$ cat src/rtl/serial_alu_nbit.sv
// Digit-serial N-bit ALU (AND/OR/ADD/SLT) with start/busy/done handshake.
// Define SERIAL_ALU_SLT_EN to enable op 3 (SLT); otherwise op 3 returns zero.
module serial_alu_nbit #(
  parameter int WIDTH = 32,
  parameter int DIGIT = 4
) (
  input  logic             clk,
  input  logic             rst,
  input  logic             start,
  input  logic [WIDTH-1:0] in1,
  input  logic [WIDTH-1:0] in2,
  input  logic             carryIn,
  input  logic             ainvert,
  input  logic             binvert,
  input  logic [1:0]       op,
  output logic             busy,
  output logic             done,
  output logic [WIDTH-1:0] result,
  output logic             carryOut,
  output logic             overflow,
  output logic             zero
);

  localparam int K  = WIDTH / DIGIT;
  localparam int CW = $clog2(K + 1);

  localparam logic [1:0] S_IDLE = 2'd0;
  localparam logic [1:0] S_RUN  = 2'd1;
  localparam logic [1:0] S_DONE = 2'd2;

  logic [1:0]       state;
  logic [WIDTH-1:0] a_sr, b_sr, acc;
  logic [1:0]       op_r;
  logic             carry, c_msb, c_out;
  logic [CW-1:0]    cnt;

  logic [DIGIT-1:0] a_d, b_d, d_res;
  logic [DIGIT:0]   chain;
  logic [WIDTH-1:0] fin_res;
  logic             fin_co, fin_ov;

  // One digit slice: bitwise logic or a ripple add fed by the running carry.
  // NOTE: every always_comb output gets a default first so no latch is inferred.
  always_comb begin
    a_d      = a_sr[DIGIT-1:0];
    b_d      = b_sr[DIGIT-1:0];
    chain    = '0;
    chain[0] = carry;
    d_res    = '0;
    for (int i = 0; i < DIGIT; i++) begin
      chain[i+1] = (a_d[i] & b_d[i]) | (chain[i] & (a_d[i] ^ b_d[i]));
    end
    case (op_r)
      2'd0:    d_res = a_d & b_d;
      2'd1:    d_res = a_d | b_d;
      default: d_res = a_d ^ b_d ^ chain[DIGIT-1:0];
    endcase
  end

  // Final result and flags, formed from the assembled accumulator.
  always_comb begin
    fin_res = acc;
    fin_co  = 1'b0;
    fin_ov  = 1'b0;
    case (op_r)
      2'd2: begin
        fin_co = c_out;
        fin_ov = c_msb ^ c_out;
      end
      2'd3: begin
`ifdef SERIAL_ALU_SLT_EN
        fin_co  = c_out;
        fin_ov  = c_msb ^ c_out;
        fin_res = {{(WIDTH-1){1'b0}}, acc[WIDTH-1] ^ (c_msb ^ c_out)};
`else
        fin_res = '0;
`endif
      end
      default: ;
    endcase
  end

  // NOTE: sequential state uses non-blocking assignments so all registers update together.
  always_ff @(posedge clk or posedge rst) begin
    if (rst) begin
      state    <= S_IDLE;
      a_sr     <= '0;
      b_sr     <= '0;
      acc      <= '0;
      op_r     <= '0;
      carry    <= 1'b0;
      c_msb    <= 1'b0;
      c_out    <= 1'b0;
      cnt      <= '0;
      busy     <= 1'b0;
      done     <= 1'b0;
      result   <= '0;
      carryOut <= 1'b0;
      overflow <= 1'b0;
      zero     <= 1'b0;
    end else begin
      case (state)
        S_IDLE, S_DONE: begin
          done <= 1'b0;
          if (start) begin
            a_sr  <= ainvert ? ~in1 : in1;
            b_sr  <= binvert ? ~in2 : in2;
            carry <= carryIn;
            op_r  <= op;
            acc   <= '0;
            cnt   <= '0;
            busy  <= 1'b1;
            state <= S_RUN;
          end else begin
            busy  <= 1'b0;
            state <= S_IDLE;
          end
        end
        S_RUN: begin
          if (cnt == CW'(K)) begin
            result   <= fin_res;
            carryOut <= fin_co;
            overflow <= fin_ov;
            zero     <= (fin_res == '0);
            done     <= 1'b1;
            busy     <= 1'b0;
            state    <= S_DONE;
          end else begin
            acc  <= WIDTH'({d_res, acc} >> DIGIT);
            a_sr <= a_sr >> DIGIT;
            b_sr <= b_sr >> DIGIT;
            if (op_r[1]) carry <= chain[DIGIT];
            if (cnt == CW'(K - 1)) begin
              c_msb <= chain[DIGIT-1];
              c_out <= chain[DIGIT];
            end
            cnt <= cnt + 1'b1;
          end
        end
        default: state <= S_IDLE;
      endcase
    end
  end

endmodule

$ cat config.mk
export PLATFORM = asap7
export DESIGN_NAME = serial_alu_nbit
export DESIGN_NICKNAME = d
export VERILOG_FILES = /design/src/rtl/serial_alu_nbit.sv
export SDC_FILE = /design/constraint.sdc
export NUM_CORES = 1
export LEC_CHECK = 0
export BUFFER_PORTS_ARGS = -buffer_cell BUFx2_ASAP7_75t_R
export CAP_MARGIN = 20
export CORE_UTILIZATION = 45
export CORNER = TC
export DETAILED_ROUTE_END_ITERATION = 16
export PLACE_DENSITY = 0.71
export SYNTH_ARGS = -nofsm -noshare
export SYNTH_HDL_FRONTEND = slang
export SYNTH_SLANG_ARGS = --single-unit
$ cat constraint.sdc
# times in ps, capacitances in fF
create_clock -name clk -period 535 [get_ports clk]
set_clock_uncertainty 15 [all_clocks]
set_input_delay 80.25 -clock clk [delete_from_list [all_inputs] [get_ports clk]]
set_output_delay 80.25 -clock clk [all_outputs]
set_load 1 [all_outputs]
# Yosys cells after proc, flatten, opt, wreduce, memory -nomap -nowiden
# Cells that the tools add are included.
dict set report totals {
  out_inout_bits 37
  register_bits 144
}
dict set report classes {
  n_addsub 1
  eq_ne 11
  n_mux 30
  bitwise 24
  n_reduce_logical 11
}
# op count
set ops {}
lappend ops {{two-way mux 32 bit} 9}
lappend ops {{case mux 32 bit (2 select lines)} 3}
lappend ops {{inverter 32 bit} 2}
lappend ops {{zero test 32 bit} 1}
lappend ops {{case mux 4 bit (2 select lines)} 2}
lappend ops {{two-way mux 1 bit} 9}
lappend ops {{bitwise AND 1 bit} 8}
lappend ops {{two-way mux 4 bit} 2}
lappend ops {{inequality test 2 bit, second input constant} 4}
lappend ops {{bitwise XOR 4 bit} 2}
lappend ops {{equality test 2 bit, second input constant} 3}
lappend ops {{case mux 1 bit (2 select lines)} 3}
lappend ops {{AND reduction 2 bit} 3}
lappend ops {{AND reduction 3 bit} 2}
lappend ops {{bitwise XOR 1 bit} 5}
lappend ops {{adder 4 x 1 -> 4 bit, second input constant} 1}
lappend ops {{bitwise AND 4 bit} 1}
lappend ops {{equality test 2 x 1 -> 1 bit, second input constant} 2}
lappend ops {{equality test 4 x 3 -> 1 bit, second input constant} 1}
lappend ops {{equality test 4 bit, second input constant} 1}
lappend ops {{zero test 2 bit} 2}
lappend ops {{bitwise OR 1 bit} 4}
lappend ops {{bitwise OR 4 bit} 1}
lappend ops {{case mux 2 bit (2 select lines)} 1}
lappend ops {{5 further kinds} 5}

# Longest topological paths before layout
# Gate-level depths: netlist of run 1.
dict set report logic_depth {
  depth_word 12
  ltp_mapped 11
}

# Least setup slack after synthesis of run 1
# OpenSTA, ideal clock, no wires.
dict set report synth_timing {
  path_type {flip-flop to flip-flop}
  start {register b_sr[0]}
  end {register acc[31]}
  arrival_ps 328.2
  path_slack_ps 163.2
  path_stages_with_launch 12
  period_less_slack_ps 371.8
  setup_time_ps 28.6
  path_cell_list {DFFASRHQNx1 FAx1 INVx1 FAx1 INVx1 FAx1 INVx1 FAx1 NOR2x1 AO21x1 OR3x1 OAI21x1}
}
dict set report synth_via {
  elab_chain_cells 11
  word_cells_on_any_way 12
  cone_classes {3 x mux; 9 x bitwise}
}
# element line_no
set synth_lines {}
lappend synth_lines {{start, declared} 32} ;# logic [WIDTH-1:0] a_sr, b_sr, acc;
lappend synth_lines {{start signal, assigned} 107} ;# b_sr <= binvert ? ~in2 : in2;
lappend synth_lines {{start signal, assigned} 131} ;# b_sr <= b_sr >> DIGIT;
lappend synth_lines {{bitwise XOR 1 bit} 51} ;# chain[i+1] = (a_d[i] & b_d[i]) | (chain[i] & (a_d[i] ^ b_d[i]));
lappend synth_lines {{bitwise AND 1 bit} 51}
lappend synth_lines {{bitwise OR 1 bit (*)} 51}
lappend synth_lines {{bitwise AND 1 bit (*)} 51}
lappend synth_lines {{bitwise OR 1 bit (*)} 51}
lappend synth_lines {{bitwise AND 1 bit (*)} 51}
lappend synth_lines {{bitwise OR 1 bit (*)} 51}
lappend synth_lines {{via chain[3]} 38} ;# logic [DIGIT:0] chain;
lappend synth_lines {{bitwise XOR 4 bit (*)} 56} ;# default: d_res = a_d ^ b_d ^ chain[DIGIT-1:0];
lappend synth_lines {{case mux 4 bit (2 select lines) (*)} 53} ;# case (op_r)
lappend synth_lines {{two-way mux 32 bit (*)} 120} ;# if (cnt == CW'(K)) begin
lappend synth_lines {{case mux 32 bit (2 select lines) (*)} 102} ;# case (state)
lappend synth_lines {{end signal, assigned} 129} ;# acc <= WIDTH'({d_res, acc} >> DIGIT);
lappend synth_lines {{end, declared} 32}
# The timed path passes the listed nets; every way through them passes the cells marked *. The select of a mux whose other input is x is not followed.
# A chain may end at the register's enable or synchronous reset.

# Worst setup path after layout of run 1
dict set report layout_timing {
  start {register state[0]}
  end {register overflow}
}
dict set report layout_via {
  elab_chain_cells 2
}
# element line_no
set layout_lines {}
lappend layout_lines {{start, declared} 31} ;# logic [1:0] state;
lappend layout_lines {{start signal, assigned} 86} ;# state <= S_IDLE;
lappend layout_lines {{start signal, assigned} 113} ;# state <= S_RUN;
lappend layout_lines {{start signal, assigned} 116} ;# state <= S_IDLE;
lappend layout_lines {{equality test 2 x 1 -> 1 bit} 102}
lappend layout_lines {{AND reduction 2 bit (no source line)} n/a}
lappend layout_lines {{end signal, assigned} 123} ;# overflow <= fin_ov;
lappend layout_lines {{end, declared} 20} ;# output logic overflow,
# Every way passes these cells.

==> metrics.md, run 1 <==
| Metric | Value |
|---|---|
| Synthesized area per cell | `0.148 um2` |
| Width of the die | `17.8 um` |
| Max-slew violation count | `0` |
| Netlist cell types | `29` |
| Layout cell share with drive strength beyond 1 | `~30%` |
| Final period util | `a little over four fifths` |
| CP Data Required Time | `586 ps` |
| #FFs+latches synth | `144` |
| Post-synthesis sequential area ratio | `48.3%` |
| CP dominant cell by count | `INVx2` |
| LEAKAGE | `roughly 87 nW` |
| Clock Sinks | `144` |
| Worst Hold Class | `input port to async pin` |
| Slew @ Worst Pin | `between 200 and 250 ps` |
| DRC viols | `0` |
| Commonest non-fill, non-tap cells in the layout | `DFFASRHQNx1, TIEHIx1, AO21x1` |
| Core area | `about 250 um2` |
| # IOs | `109` |
| Max Fclk | `around 2.2 GHz` |
| Peak supply drop | `5560 uV` |
| Placer congestion estimate | `~0.53` |
| CP Capture Point | `overflow$_DFFE_PP0P_` |
| Gr ovfl total | `0` |
| GRT Total Usage | `8.21%` |
| Clock insertion delay at the later pin of the skew report | `86 ps` |
| Post-route ant nets | `0` |
| M2 Wirelength | `a little over 800 um` |
| P&R area growth vs syn | `16.6%` |
| # Post-CTS Setup Buffers | `0` |
| Clock transition at path regs | `17 ps` |
| M3 wire length | `1.04 mm` |
| Post-route setup TNS | `0 ps` |
| Max incr delay on CP | `96 ps` |
| Via Count | `approximately 7,600` |
| # setup viols final | `0` |
| Antenna diode count | `0` |
| Die Area | `318 um2` |
| CP startpoint | `state[0]$_DFFE_PP0P_` |
| Slew headroom | `30.6%` |
| Detailed Place HPWL | `approximately 1.4 mm` |
| Post-Place Setup Slack | `approximately 90 ps` |
| Site Rows | `between 50 and 60` |
| Routed WL | `2.11 mm` |
| Startpoint type of the worst setup path | `register` |
| Critical Path AT | `504 ps` |
| Critical path's slowest cell | `DFFASRHQNx1` |
| Mapped Area | `113 um2` |
| Critical path peak fanout | `37` |
| CTS tree | `done` |
| Critical path class | `register to register` |
| First-pass GRT wire length | `between 3 and 4 mm` |
| FF-to-FF Start | `state[0]$_DFFE_PP0P_` |
| Hold-fix buffers, CTS | `0` |
| Outcome | `completed` |
| Cells on worst reg2reg path | `6` |
| Port-buffer cells | `~110` |
| M4 wire len | `187 um` |
| Pwr/cell area | `12,600 mW/mm2` |
| Num CTS Buffers | `17` |
| Initial Util | `between 40% and 50%` |
| First-pass DRT Iterations | `4` |
| Ys Warns | `1` |
| Ys async rst share | `100%` |
| Final hold violation count | `0` |
| Synth Instances | `761` |
| Setup crit end kind | `register` |
| Number of vias per cell | `roughly 6.9` |
| Clk buf depth | `2` |
| Crit-path cells | `INVx2, AND2x2, NAND2x1, INVx2, AND4x1, AO21x1` |
| Root buf cell | `BUFx4` |
| Final worst slack | `82.2 ps` |
| Main synth FF type | `DFFASRHQNx1` |
| Largest net degree at the start of global routing | `slightly below 90` |
| Nets | `roughly 1,100` |
| Die H | `17.8 um` |
| Cts repair resizes | `0` |
| Max_cap viols | `0` |
| CTS H-tree lvls | `4` |
| Crit path time final | `between 400 and 500 ps` |
| DR iter-0 viols | `283` |
| RR Endpoint | `overflow$_DFFE_PP0P_` |
| Drt wl/cell | `1.91 um` |
| Worst R2R Setup Slack | `between 80 and 90 ps` |
| Vias in the first global route | `between 7,000 and 8,000` |
| Unrepaired setup endpoints after global routing | `no` |
cell usage after synthesis, types with 7 or more instances:
library cell	n	area [um2]
DFFASRHQNx1	144	54.6
BUFx2	48	3.50
NAND2x1	22	1.92
OR3x1	64	5.60
NOR2x1	13	1.14
AND4x1	7	0.714
OA211x2	57	6.65
AO21x1	112	9.80
OAI21x1	62	7.23
AO32x1	8	0.933
XOR2x2	65	10.4
INVx1	106	4.64
final cells by class:
cell class / count / area [um2]
Fill cell: 1291 / 115
Sequential cell: 144 / 54.6
Multi-Input combinational cell: 447 / 48.7
Timing Repair Buffer: 114 / 8.46
Tie cell: 144 / 6.30
Inverter: 110 / 4.94
Clock buffer: 20 / 3.95
Tap cell: 116 / 3.38
Clock inverter: 12 / 1.43
where the power goes:
part	total (mW)	leakage [nW]	internal [mW]	switching, mW
sequential	0.602	23.1	0.486	0.116
combinational	0.759	57.0	0.384	0.375
clock	0.304	7.39	0.166	0.139
total	1.67	87.5	1.04	0.630
cells by family after synthesis:
| group | share of synthesized area [%] |
|---|---|
| AO/OA/AOI/OAI | 22.7 |
| buffers and inverters | 8.52 |
| flip-flops | 48.3 |
| AND/OR/NAND/NOR | 10.0 |
| XOR/XNOR | 9.23 |
| adder cells (fa/ha/maj) | 1.19 |
| other | 0.0387 |
worst max-delay path: cells and delay by family (launching register included):
kind	cells	cell delay, ps
AND/OR/NAND/NOR	3	149
AO/OA/AOI/OAI	1	17
flip-flops	1	96
buffers and inverters	2	139
state kept, by name, indices dropped and copies added (netlist names):
register and flops:
c_out 1, done 1, result 32, state 2
carryOut 1, a_sr 32, busy 1, overflow 1
zero 1, carry 1, b_sr 32, op_r 2
c_msb 1, acc 32, cnt 4
how the worst min path moves through the flow:
stage | start | end | slack [ps] | cells after the start
2_1_floorplan | result[0]$_DFFE_PP0P_ | result[0]$_DFFE_PP0P_ | 40 | 1
3_3_place_gp | result[6]$_DFFE_PP0P_ | result[6]$_DFFE_PP0P_ | 42 | 1
3_5_place_dp | result[22]$_DFFE_PP0P_ | result[22]$_DFFE_PP0P_ | 42 | 1
4_1_cts | op[1] | op_r[1]$_DFFE_PP0P_ | 6 | 2
5_1_grt | op[1] | op_r[1]$_DFFE_PP0P_ | 3 | 2
6_report | rst | a_sr[14]$_DFFE_PP0P_ | 4 | 2
metrics by stage:
| stage | hold slack (ps) | instances | cell area [um2] | utilization, % | power (mW) |
|---|---|---|---|---|---|
| 2_1_floorplan | 39.8 | 904 | 119 | - | 1.29 |
| 3_3_place_gp | 41.7 | 1075 | 126 | 51.2 | 1.36 |
| 3_5_place_dp | 41.8 | 1075 | 126 | 51.2 | 1.37 |
| 4_1_cts | 5.61 | 1107 | 132 | 53.3 | 1.67 |
| 5_1_grt | 3.38 | 1107 | 132 | 53.3 | 1.73 |
| 6_report | 4.21 | 1107 | 132 | 53.3 | 1.67 |
routing by layer:
| metal | GRT usage, % | up-vias | share of wire (%) |
|---|---|---|---|
| M6 | 0 | 0 | 0 |
| M4 | 2.31 | 81 | 8.8 |
| M1 | - | 2838 | - |
| M5 | 2.45 | 0 | 3.2 |
| M7 | 0 | - | 0 |
| M3 | 16.0 | 466 | 49 |
| M2 | 19.8 | 4218 | 38 |
Power figures use the tool's default switching activity.
==> inputs of run 2 (changes only) <==
Clock period 535 ps to 440 ps, I/O delays scaled along.
==> metrics.md, run 2 (synthesis gave the netlist of run 1 again) <==
| Metric | Value |
|---|---|
| Outcome | `completed` |
| Pwr/cell area | `15,300 mW/mm2 (+21%)` |
| Detailed Place HPWL | `1.46 mm (+2.7%)` |
| CP Data Required Time | `499 ps (-86 ps)` |
| Critical path peak fanout | `88 (+140%)` |
| CTS tree | `done` |
| Vias in the first global route | `7,124 (+1.3%)` |
| FF-to-FF Start | `state[0]$_DFFE_PP0P_` |
| Max incr delay on CP | `95 ps (about the same)` |
| Switch Pwr | `759 uW (+21%)` |
| Clock power frac | `17.5% (-0.8 points)` |
| Worst R2R Setup Slack | `44 ps (-38 ps)` |
| Gr ovfl total | `0 (unchanged)` |
| Placer congestion estimate | `0.541 (+2.2%)` |
| Via Count | `7,502 (-1.3%)` |
| Cts repair resizes | `0 (unchanged)` |
| Final hold violation count | `0 (unchanged)` |
| First-pass DRT Iterations | `6 (+2)` |
| Max_cap viols | `0 (unchanged)` |
| P&R area growth vs syn | `16.8%` |
| Hold slack final | `2.50 ps (-1.71 ps)` |
| Drt wl/cell | `1.93 um (+0.87%)` |
| Width of the die | `17.8 um (unchanged)` |
| Hold-fix buffers, CTS | `2 (+2)` |
| Number of vias per cell | `6.75 (-1.8%)` |
| # IOs | `109 (unchanged)` |
| Post-route setup TNS | `0 ps (unchanged)` |
| Max Fclk | `2.53 GHz (+14%)` |
| DR iter-0 viols | `167 (-41%)` |
| # Post-CTS Setup Buffers | `0 (unchanged)` |
| Power share of the combinational group | `46.3% (+0.7 points)` |
| CP startpoint | `state[0]$_DFFE_PP0P_` |
| Placed cells | `1,079 (+0.37%)` |
| Final period util | `90.0% (+5.4 points)` |
| Startpoint type of the worst setup path | `register` |
| GRT Total Usage | `8.35% (+0.13 points)` |
| Commonest non-fill, non-tap cells in the layout | `DFFASRHQNx1, TIEHIx1, AO21x1` |
| Pint | `1.25 mW (+21%)` |
| Switching power share of the total | `37.7% (-0.13 points)` |
| Routed WL | `2.14 mm (+1.3%)` |
| Clk buf depth | `2 (unchanged)` |
| Critical path's slowest cell | `DFFASRHQNx1` |
| Worst Hold Class | `input port to async pin` |
| Crit-path cells | `NAND2x1, OA21x2, INVx4, OA211x2, AO21x1` |
| Crit path time final | `396 ps (-56.7 ps)` |
| Site Rows | `58 (unchanged)` |
| Setup crit end kind | `register` |
| Max-slew violation count | `0 (unchanged)` |
| Die H | `17.8 um (unchanged)` |
| Root buf cell | `BUFx4` |
| Initial Util | `45.7% (unchanged)` |
| Area post-placement | `127 um2 (+0.46%)` |
| Antenna diode count | `0 (unchanged)` |
| Clock Sinks | `144 (unchanged)` |
| Layout cell share with drive strength beyond 1 | `29.5% (+0.36 points)` |
| Cells on worst reg2reg path | `5 (-1)` |
| DRC viols | `0 (unchanged)` |
| First-pass GRT wire length | `3.51 mm (+1.5%)` |
| Post-Place Setup Slack | `58.3 ps (-33.5 ps)` |
| Fill count | `1,306 (+1.2%)` |
| Util after Layout | `53.4% (+0.071 points)` |
| Non-Filler Instances | `1,112 (+0.45%)` |
| Fin area | `132 um2 (+0.13%)` |
| # setup viols final | `0 (unchanged)` |
| Unrepaired setup endpoints after global routing | `no` |
| Critical Path AT | `455 ps (-48 ps)` |
| Core area | `247 um2 (unchanged)` |
| Final worst slack | `44.0 ps (-38.3 ps)` |
| Flop pwr share | `36.3% (about the same)` |
| Die Area | `318 um2 (unchanged)` |
| Peak supply drop | `5900 uV (+6.1%)` |
| Post-route ant nets | `0 (unchanged)` |
| Port-buffer cells | `108 (unchanged)` |
| Clock insertion delay at the later pin of the skew report | `87 ps (about the same)` |
| Critical path class | `register to register` |
| CTS H-tree lvls | `4 (unchanged)` |
| Slew headroom | `37.5% (+6.9 points)` |
| Clock transition at path regs | `15 ps (-2 ps)` |
| RR Endpoint | `a_sr[26]$_DFFE_PP0P_` |
| Overall Power | `2.01 mW (+21%)` |
| Slew @ Worst Pin | `200 ps (-22.1 ps)` |
| Nets | `1,060 (+0.57%)` |
| LEAKAGE | `88.1 nW (+0.74%)` |
| Largest net degree at the start of global routing | `89 (unchanged)` |
| Num CTS Buffers | `17 (unchanged)` |
-- run 2: cell types whose count changed in the layout (fill, tap and decap cells not counted), sizes merged --
cell	previous run	this run
CKINVDC	1	0
BUF	134	140
-- run 2: critical path: cells and delay by family, from the launching register on --
kind / cells / cell delay (ps)
buffers and inverters: 1 / 47
AND/OR/NAND/NOR: 1 / 60
flip-flops: 1 / 95
AO/OA/AOI/OAI: 3 / 145
-- run 2: power by group through the flow --
| stage | clock network [mW] | registers (mW) | logic (mW) |
|---|---|---|---|
| 2_1_floorplan | 0 | 0.709 | 0.860 |
| 3_3_place_gp | 0 | 0.736 | 0.919 |
| 3_5_place_dp | 0 | 0.739 | 0.931 |
| 4_1_cts | 0.355 | 0.731 | 0.933 |
| 5_1_grt | 0.366 | 0.741 | 0.982 |
| 6_report | 0.352 | 0.730 | 0.931 |
-- run 2: routing by layer --
metal | routed length (um) | track usage [%] | part of all wire [%]
M2 | 818 | 20.2 | 38
M3 | 1060 | 16.2 | 50
M4 | 187 | 2.37 | 8.7
M5 | 70 | 2.42 | 3.3
M6 | 0 | 0 | 0
M7 | 0 | 0 | 0
-- run 2: worst max-delay path by stage --
stage                                 to  cells past startpoint
global route        a_sr[26]$_DFFE_PP0P_                      5
global placement     acc[31]$_DFFE_PP0P_                     11
floorplan            acc[31]$_DFFE_PP0P_                     11
finish              a_sr[26]$_DFFE_PP0P_                      5
detailed placement   acc[31]$_DFFE_PP0P_                     11
CTS                  acc[31]$_DFFE_PP0P_                     11
-- run 2: area by class of cell --
type,count,area [um2],share of cell area (%)
clock buffer,20,3.82,2.90
sequential,144,54.6,41.4
inverter,110,4.94,3.75
tie,144,6.30,4.78
multi-input combinational,447,48.7,36.9
tap,116,3.38,2.56
clock inverter,11,1.01,0.763
timing repair buffer,120,9.19,6.96
==> inputs of run 3 (changes only) <==
Settings changed: CORE_ASPECT_RATIO set to 1.25, CORE_UTILIZATION 45 to 54, PLACE_DENSITY 0.71 to 0.82.
Clock period 440 ps to 393 ps, I/O delays scaled along.
==> metrics.md, run 3 (synthesis gave the netlist of run 1 again) <==
| Metric | Value |
|---|---|
| Critical path peak fanout | `3 (-97%)` |
| Fin area | `133 um2 (+1.2%)` |
| CP Data Required Time | `436 ps (-63 ps)` |
| Drt wl/cell | `1.82 um (-5.4%)` |
| Clock transition at path regs | `15 ps (about the same)` |
| Root buf cell | `BUFx4` |
| Hold slack final | `6.91 ps (+4.41 ps)` |
| LEAKAGE | `90.1 nW (+2.3%)` |
| Layout cell share with drive strength beyond 1 | `30.3% (+0.77 points)` |
| Slew @ Worst Pin | `181 ps (-19.0 ps)` |
| # IOs | `109 (unchanged)` |
| Number of vias per cell | `6.77 (+0.40%)` |
| CP bufs+invs | `3 (+2)` |
| Final worst slack | `6.66 ps (-37.3 ps)` |
| Setup crit end kind | `register` |
| GRT Total Usage | `9.52% (+1.2 points)` |
| Num CTS Buffers | `17 (unchanged)` |
| Max-slew violation count | `0 (unchanged)` |
| Area post-placement | `127 um2 (+0.35%)` |
| Largest net degree at the start of global routing | `87 (-2.2%)` |
| Detailed Place HPWL | `1.45 mm (-1.1%)` |
| Final hold violation count | `0 (unchanged)` |
| Max_cap viols | `0 (unchanged)` |
| Startpoint type of the worst setup path | `register` |
| Pwr/cell area | `17,300 mW/mm2 (+13%)` |
| Antenna diode count | `0 (unchanged)` |
| Vias in the first global route | `7,189 (+0.91%)` |
| Unrepaired setup endpoints after global routing | `yes` |
| Clk buf depth | `2 (unchanged)` |
| Width of the die | `14.9 um (-16%)` |
| Site Rows | `59 (+1.7%)` |
| Final period util | `98.3% (+8.3 points)` |
| Initial Util | `54.9% (+9.2 points)` |
| Die Area | `271 um2 (-15%)` |
| First-pass GRT wire length | `3.39 mm (-3.6%)` |
| Via Count | `7,620 (+1.6%)` |
| Gr ovfl total | `0 (unchanged)` |
| Area of the multi-input gates | `48.7 um2 (unchanged)` |
| Core area | `206 um2 (-17%)` |
| Fill count | `1,071 (-18%)` |
| P&R area growth vs syn | `18.2%` |
| Commonest non-fill, non-tap cells in the layout | `DFFASRHQNx1, TIEHIx1, BUFx2` |
| Worst Hold Class | `input port to async pin` |
| Overall Power | `2.31 mW (+15%)` |
| Max Fclk | `2.59 GHz (+2.5%)` |
| Worst R2R Setup Slack | `7 ps (-37 ps)` |
| CTS tree | `done` |
| FF/Latch Area | `54.6 um2 (unchanged)` |
| Crit path time final | `386 ps (-9.69 ps)` |
| Routed WL | `2.05 mm (-4.3%)` |
| Critical Path AT | `430 ps (-26 ps)` |
| Post-Place Setup Slack | `12.2 ps (-46.2 ps)` |
| # setup viols final | `0 (unchanged)` |
| DR iter-0 viols | `283 (+69%)` |
| Nets | `1,070 (+0.94%)` |
| Die H | `18.2 um (+1.8%)` |
| Port-buffer cells | `108 (unchanged)` |
| Max incr delay on CP | `72 ps (-23 ps)` |
| Top delay family on crit path | `adder cells` |
| Outcome | `completed` |
| Post-route ant nets | `0 (unchanged)` |
| Crit-path cells | `FAx1, INVx1, FAx1, INVx1, FAx1, INVx1, FAx1, NOR2x1, AO21x1, OR3x1, OAI21x1` |
| First-pass DRT Iterations | `4 (-2)` |
| Peak supply drop | `5690 uV (-3.6%)` |
| DRC viols | `0 (unchanged)` |
| Critical path class | `register to register` |
| CTS H-tree lvls | `4 (unchanged)` |
| Clock insertion delay at the later pin of the skew report | `84 ps (-2 ps)` |
| Placer congestion estimate | `0.562 (+3.8%)` |
| Slew headroom | `43.4% (+5.9 points)` |
| Util after Layout | `64.9% (+11 points)` |
| Critical path's slowest cell | `DFFASRHQNx1` |
| CP dominant cell by count | `FAx1` |
| Clock Sinks | `144 (unchanged)` |
-- run 3: changes by cell type in the layout (fill, tap and decap cells not counted), sizes merged --
cell,change
INV,-6
BUF,+17
-- run 3: what timing repair did --
item                                    CTS  global route
endpoints found under the hold margin    67             2
setup buffers                             0             0
gates resized for setup                   0             0
hold buffers                              5             2
endpoints found under the setup margin    0             1
-- run 3: final timing paths --
kind | depth (start not counted) | start | endpoint
setup / recovery | 11 | a_sr[0]$_DFFE_PP0P_ | acc[31]$_DFFE_PP0P_
hold reg to reg | 1 | result[7]$_DFFE_PP0P_ | result[7]$_DFFE_PP0P_
min in group clk | 3 | in1[29] | a_sr[29]$_DFFE_PP0P_
setup reg to reg | 11 | a_sr[0]$_DFFE_PP0P_ | acc[31]$_DFFE_PP0P_
max in group asynchronous | 5 | rst | a_sr[27]$_DFFE_PP0P_
hold / removal | 4 | rst | b_sr[13]$_DFFE_PP0P_
-- run 3: layer usage --
metal / global-route usage (%) / vias to the layer above / wire length (um)
M1: - / 2870 / -
M2: 20.6 / 4202 / 660
M3: 20.4 / 484 / 1110
M4: 2.95 / 64 / 212
M5: 2.73 / 0 / 65
M6: 0 / 0 / 0
M7: 0 / - / 0
-- run 3: worst reg2reg max path: stages, from the launching register on --
cell and delay (ps):
DFFASRHQNx1 72, FAx1 30, INVx1 18, FAx1 23, INVx1 19, FAx1 30, INVx1 22, FAx1 49
NOR2x1 17, AO21x1 25, OR3x1 33, OAI21x1 10
-- run 3: where the power goes --
| group | switching (mW) | internal (mW) | leakage (nW) | total, mW |
|---|---|---|---|---|
| sequential | 0.153 | 0.662 | 23.1 | 0.815 |
| combinational | 0.521 | 0.535 | 59.0 | 1.06 |
| clock | 0.167 | 0.269 | 7.99 | 0.436 |
-- run 3: layout make-up --
type	instances	area share, %
clock inverter	5	0.339
tie	144	4.72
inverter	110	3.70
tap	118	2.58
timing repair buffer	130	7.44
multi-input combinational	447	36.5
sequential	144	40.9
clock buffer	27	3.82
-- run 3: per-stage QoR --
| stage | instances | TNS (ps) |
|---|---|---|
| after floorplan | 904 | 0 |
| after global placement | 1086 | 0 |
| after detailed placement | 1086 | 0 |
| after CTS | 1123 | 0 |
| after global routing | 1125 | -2.49 |
| final | 1125 | 0 |
